File: config.mk
export PLATFORM = asap7
export DESIGN_NAME = encoder_bank_ctrl
export DESIGN_NICKNAME = d
export VERILOG_FILES = /design/src/rtl/encoder_pkg.sv /design/src/rtl/encoder_bank_ctrl.sv
export SDC_FILE = /design/constraint.sdc
export NUM_CORES = 1
export LEC_CHECK = 0
export BUFFER_PORTS_ARGS = -buffer_cell BUFx3_ASAP7_75t_R
export CORE_MARGIN = 2
export CORE_UTILIZATION = 48
export CORNER = TC
export CTS_BUF_LIST = BUFx4_ASAP7_75t_R
export DETAILED_ROUTE_END_ITERATION = 12
export PLACE_DENSITY = 0.79
export SLEW_MARGIN = 20
export SYNTH_ARGS = -nofsm -noshare
export SYNTH_HDL_FRONTEND = slang
export SYNTH_SLANG_ARGS = --single-unit
File: constraint.sdc
# times in ps, capacitances in fF
create_clock -name clk -period 190 [get_ports clk]
set_input_delay 0 -clock clk [delete_from_list [all_inputs] [get_ports clk]]
set_output_delay 0 -clock clk [all_outputs]
set_load 2 [all_outputs]
File: src/rtl/encoder_pkg.sv
// rtl/encoder_pkg.sv - shared types and widths for the encoder bank controller
package encoder_pkg;

    localparam int SKEW_CNT_W = 4;
    localparam int GEN_WORD_W = 16;

    typedef enum logic [1:0] {
        ST_IDLE    = 2'd0,
        ST_WRITE   = 2'd1,
        ST_PENDING = 2'd2,
        ST_SKEW    = 2'd3
    } bank_state_t;

endpackage

File: src/rtl/encoder_bank_ctrl.sv
// rtl/encoder_bank_ctrl.sv - generator RAM shadow-write and skewed bank-swap controller
//
// Ports:
//   clk, rst_n              clock, synchronous active-low reset
//   cfg_valid/cfg_ready     generator word handshake, cfg_data carries the word
//   frame_start             frame-boundary pulse that commits a pending word
//   we, waddr, din          registered RAM write port (shadow bank)
//   raddr0, raddr1          registered read banks for high / low order taps
//   pending                 a written word waits for frame_start
//   swap_done               one-cycle pulse when raddr0 completes the swap
module encoder_bank_ctrl
    import encoder_pkg::*;
#(
    parameter int unsigned SKEW = 4
) (
    input  logic                  clk,
    input  logic                  rst_n,
    input  logic                  cfg_valid,
    output logic                  cfg_ready,
    input  logic [GEN_WORD_W-1:0] cfg_data,
    input  logic                  frame_start,
    output logic                  we,
    output logic                  waddr,
    output logic [GEN_WORD_W-1:0] din,
    output logic                  raddr0,
    output logic                  raddr1,
    output logic                  pending,
    output logic                  swap_done
);

    // The counter starts at SKEW-1 on the raddr1 toggle so that raddr0
    // toggles exactly SKEW edges later; SKEW=0 never uses it.
    localparam logic [SKEW_CNT_W-1:0] SKEW_LOAD =
        (SKEW == 0) ? '0 : SKEW_CNT_W'(SKEW - 1);

    bank_state_t           state, state_n;
    logic [SKEW_CNT_W-1:0] cnt, cnt_n;
    logic                  we_n, waddr_n, raddr0_n, raddr1_n, swap_done_n;
    logic [GEN_WORD_W-1:0] din_n;

    always_ff @(posedge clk) begin
        if (!rst_n) begin
            state     <= ST_IDLE;
            cnt       <= '0;
            we        <= 1'b0;
            waddr     <= 1'b0;
            din       <= '0;
            raddr0    <= 1'b0;
            raddr1    <= 1'b0;
            swap_done <= 1'b0;
        end else begin
            state     <= state_n;
            cnt       <= cnt_n;
            we        <= we_n;
            waddr     <= waddr_n;
            din       <= din_n;
            raddr0    <= raddr0_n;
            raddr1    <= raddr1_n;
            swap_done <= swap_done_n;
        end
    end

    always_comb begin
        state_n     = state;
        cnt_n       = cnt;
        we_n        = 1'b0;
        waddr_n     = waddr;
        din_n       = din;
        raddr0_n    = raddr0;
        raddr1_n    = raddr1;
        swap_done_n = 1'b0;

        unique case (state)
            ST_IDLE: begin
                if (cfg_valid) begin
                    // raddr0 == raddr1 here, so ~raddr0 is the shadow bank.
                    din_n   = cfg_data;
                    waddr_n = ~raddr0;
                    we_n    = 1'b1;
                    state_n = ST_WRITE;
                end
            end
            ST_WRITE: begin
                // A frame_start coinciding with the write is deliberately dropped.
                state_n = ST_PENDING;
            end
            ST_PENDING: begin
                if (frame_start) begin
                    raddr1_n = ~raddr1;
                    if (SKEW == 0) begin
                        raddr0_n    = ~raddr0;
                        swap_done_n = 1'b1;
                        state_n     = ST_IDLE;
                    end else begin
                        cnt_n   = SKEW_LOAD;
                        state_n = ST_SKEW;
                    end
                end
            end
            ST_SKEW: begin
                if (cnt == '0) begin
                    raddr0_n    = ~raddr0;
                    swap_done_n = 1'b1;
                    state_n     = ST_IDLE;
                end else begin
                    cnt_n = cnt - 1'b1;
                end
            end
            default: state_n = ST_IDLE;
        endcase
    end

    // Ready is gated by rst_n so no word is offered acceptance during reset.
    assign cfg_ready = rst_n && (state == ST_IDLE);
    assign pending   = (state == ST_PENDING);

endmodule

# After elaboration in Yosys (flattened, before gate mapping)
# Index checks and enable logic that the tools add are counted.
# word_totals
in_bits,20
ff_bits,27
out_inout_bits,23
# classes
bitwise,2
addsub,1
eq_ne,7
reduce_logical,11
muxes,9
# op_table
operator,n
$reduce_and A2 Y1,5
$mux W4,2
$ne A2 B2 Y1 const B,4
$pmux W2 S4,1
$pmux W4 S2,1
$mux W2,3
$reduce_and A3 Y1,2
$eq A2 B2 Y1 const B,2
$logic_not A4 Y1,1
$sub A4 B1 Y4 const B,1
$eq A2 B1 Y1 const B,1
$logic_not A2 Y1,1
$mux W1,2
$not A1 Y1,2
$reduce_bool A2 Y1,1
$logic_and A1 B1 Y1,1

# Depth between registers and ports, before layout
# logic_depth
word_depth,3
depth_mapped,5
mapped_depth_nobuf,4

# Least setup slack after synthesis
# OpenSTA, ideal clock, no wires.
# synth_timing
path_type,flip-flop to flip-flop
start,register state[0]
end,register cnt[1]
stages_incl_launch_ff,5
path_slack_ps,-11.8
t_arrival_ps,181.7
setup_time_ps,20.1
path_cell_list,DFFHQNx1 BUFx4f AND3x1 OA21x2 OA211x2
# synth_via
elab_chain_cells,3
# synth_rtl
element,line,text
start: declaration,encoder_bank_ctrl.sv:36,"bank_state_t state, state_n;"
start signal: assignment,encoder_bank_ctrl.sv:52,state <= state_n;
$eq A2 B2 Y1,encoder_bank_ctrl.sv:73,unique case (state)
$ne A2 B2 Y1 (no source line) or $reduce_bool A2 Y1 (tied branches),-,
$reduce_and A3 Y1 (no source line),-,
end signal: assignment,encoder_bank_ctrl.sv:53,cnt <= cnt_n;
end: declaration,encoder_bank_ctrl.sv:37,"logic [SKEW_CNT_W-1:0] cnt, cnt_n;"
# Several ways; a longest one is shown, not always the timed one.
# A chain may end at the register's enable or synchronous reset.

# Final worst setup path
# layout_timing
start,register cnt[1]
end,register cnt[1]
# layout_via
elab_chain_cells,3
# layout_rtl
element,line
$sub A4 B1 Y4 or $logic_not A4 Y1 (tied branches),"encoder_bank_ctrl.sv:106, encoder_bank_ctrl.sv:101"
$mux W4 or $ne A2 B2 Y1 (tied branches),-
$pmux W4 S2 or $reduce_and A3 Y1 (tied branches),-
# Several ways; a longest one is shown, not always the timed one. The select of a mux whose other input is x is not followed.

==> flow_summary.json <==
{
  "synth_xor_xnor_area_share": 0.02923,
  "grt_overflow_total": 0,
  "grt_first_pass_wirelength_um": 644,
  "port_buffers": 42,
  "irDropWorstVdd_mv": 12.00,
  "max_slew_margin": 0.8529,
  "synth_compound_area_frac": 0.1513,
  "fmax_mhz": 5164,
  "clock_latency_ps": 54,
  "power-per-cell-area_mw_per_mm2": 15940,
  "cts_max_level": 1,
  "core_area_um2": 33.37,
  "dr.pass1.iters": 3,
  "clkTransAtPathRegs_ps": 27,
  "area_delta_synth_final_pct": 50.30,
  "cts.path.max_buffers": 2,
  "fin_area_um2": 25.49,
  "synth_simple_gate_area_share": 0.2347,
  "drt-vias-per-instance": 5.307,
  "cts-root-buf": "BUFx4",
  "wl_per_cell_um": 1.555,
  "grt_max_degree": 24,
  "crit_required_ps": 243,
  "cts_buffers": 3,
  "route.m3.wl_um": 184,
  "setup_ws_ps": -3.635,
  "rows": 21,
  "drtAntennaViolNets": 0,
  "yosys_warnings": 1,
  "maxCapViolCount": 0,
  "fin_cells": 254,
  "drt_iter0_drc": 26,
  "drv_slew": 0,
  "status": "complete, but fails checks",
  "antenna_cells": 0,
  "seq_area_frac_synth": 0.4643,
  "tightest_slew_ps": 47.08,
  "path_buf_inv": 0,
  "dp.cells": 213,
  "synthAdderAreaFrac": 0,
  "period_share": 1.019,
  "fin_crit_ps": 193.6,
  "dp_hpwl_um": 278.5,
  "crit_fanout": 4,
  "cp.arrival_ps": 247,
  "cts.sinks": 27,
  "wl_m2_um": 150,
  "path_cells": "AND4x2 -> NOR3x1 -> OA21x2 -> OA211x2",
  "syn_nets": 146,
  "wirelength_um": 395,
  "synth_area_leaders": "DFFHQNx1 46%, OA211x2 12%, NAND2x1 9.8%",
  "power.leakage_uw": 0.02400,
  "syn_inst": 126,
  "nNetsFinal": 233,
  "dieHeight_um": 9.943,
  "ys_seq_elements": 27,
  "synth.largest_area_cell": "DFFHQNx1",
  "num_vias": 1348,
  "syn-cell-area_um2": 16.96,
  "place.gp.congestion": 0.5109,
  "final_layout_size_suffix_gt1_frac": 0.5991,
  "min_path_type": "in2reg",
  "drc": 0,
  "synth_cell_types": 24,
  "yosysTopAreaCellShare": 0.4643,
  "grt_pass1_vias": 1334,
  "violations": "negative setup slack",
  "die_width_um": 9.943,
  "dieArea_um2": 98.86,
  "cp_slowest_cell": "DFFHQNx1",
  "mostFrequentLayoutCell": "BUFx3",
  "synth_comb_area_leader": "simple AND/OR/NAND/NOR gates",
  "critPathCaptureType": "flop",
  "skew_ps": 2.874,
  "place_area_um2": 22.25,
  "rsz0062_at_grt": "true",
  "start_util": 0.5081,
  "ios": 43,
  "syn_avg_cell_area_um2": 0.1346,
  "grtUsageTotal": 0.05002,
  "cp-start-kind": "flop",
  "finalHoldViolCount": 0,
  "layout_common_cells": "48 x BUFx3, 36 x BUFx2, 27 x DFFHQNx1, 26 x INVx1, 18 x OA211x2",
  "setup_viol": 6,
  "timing.hold.ws_ps": 0.9374,
  "critical_path_class": "reg2reg",
  "cts_tree": "done",
  "wl_m4_um": 37,
  "nFillCells": 157,
  "cpPeakStageDelay_ps": 65,
  "crit_family": "simple AND/OR/NAND/NOR gates"
}
## worst reg2reg max path: stages (launching register included)
cell      delay, ps
DFFHQNx1         65
AND4x2           48
NOR3x1           21
OA21x2           27
OA211x2          31
## routing by layer
layer / GRT usage / vias to the layer above / share of wire
M1: - / 575 / -
M2: 0.1030 / 676 / 0.38
M3: 0.09811 / 73 / 0.47
M4: 0.02049 / 24 / 0.094
M5: 0.02293 / 0 / 0.061
M6: 0 / 0 / 0
M7: 0 / - / 0
## final cells by class
type	instances	area (um2)	area share
clock buffer	4	0.4082	0.01602
inverter	26	1.137	0.04462
multi-input combinational	66	7.290	0.2860
sequential	27	7.873	0.3089
tap	42	1.225	0.04805
timing repair buffer	89	7.552	0.2963
## logic make-up after synthesis
group | Yosys count
AND/OR/NAND/NOR | 41
buffers and inverters | 33
flip-flops | 27
AO/OA/AOI/OAI | 22
XOR/XNOR | 3
## metrics by stage
stage	utilization	power [uW]	setup TNS (ps)	worst slack, ps
detailed placement	0.6667	311.5	-6.742	-3.849
global route	0.7637	420.1	-71.19	-6.775
global placement	0.6667	310.3	0	1.298
floorplan	-	274.3	-6.065	-5.133
CTS	0.7554	404.6	-1.766	-1.490
finish	0.7637	406.3	-7.809	-3.635
## synth_stat cells
master,n
NAND3x2,1
DFFHQNx1,27
NOR3x1,1
AND4x1,1
NAND2x1,19
AND2x2,6
AND4x2,1
AOI211x1,1
INVx1,26
OA211x2,18
OR4x1,3
BUFx2,2
NOR2x1,2
OR3x1,2
BUFx6f,2
BUFx4f,1
AND3x1,4
OR5x1,1
BUFx12f,1
XNOR2x1,1
BUFx3,1
AO21x1,1
XNOR2x2,2
OA21x2,2
## power by group
part / switching (uW) / internal [uW]
Sequential: 10.7 / 187
Clock: 48.3 / 38.1
Combinational: 51.5 / 70.2
## timing repair
item	CTS	global route
setup buffers	0	0
hold endpoints to repair	23	1
endpoints found under the setup margin	3	13
hold buffers	35	1
pin swaps	4	4
gates resized for setup	0	3
gates cloned	0	1
## worst paths after layout
check        cells past startpoint                  end                start  slack, ps
max reg2reg                      4  cnt[1]$_SDFFE_PN0P_  cnt[1]$_SDFFE_PN0P_         -4
min                              3  raddr0$_SDFFE_PN0P_                rst_n        0.9
min reg2reg                      2  cnt[3]$_SDFFE_PN0P_  cnt[3]$_SDFFE_PN0P_         64
max                              4  cnt[1]$_SDFFE_PN0P_  cnt[1]$_SDFFE_PN0P_         -4
## sequential cells by signal (all words and copies together) (netlist names)
name	cells
we	1
raddr1	1
waddr	1
din	16
state	2
raddr0	1
swap_done	1
cnt	4
(Power assumes the default switching activity.)
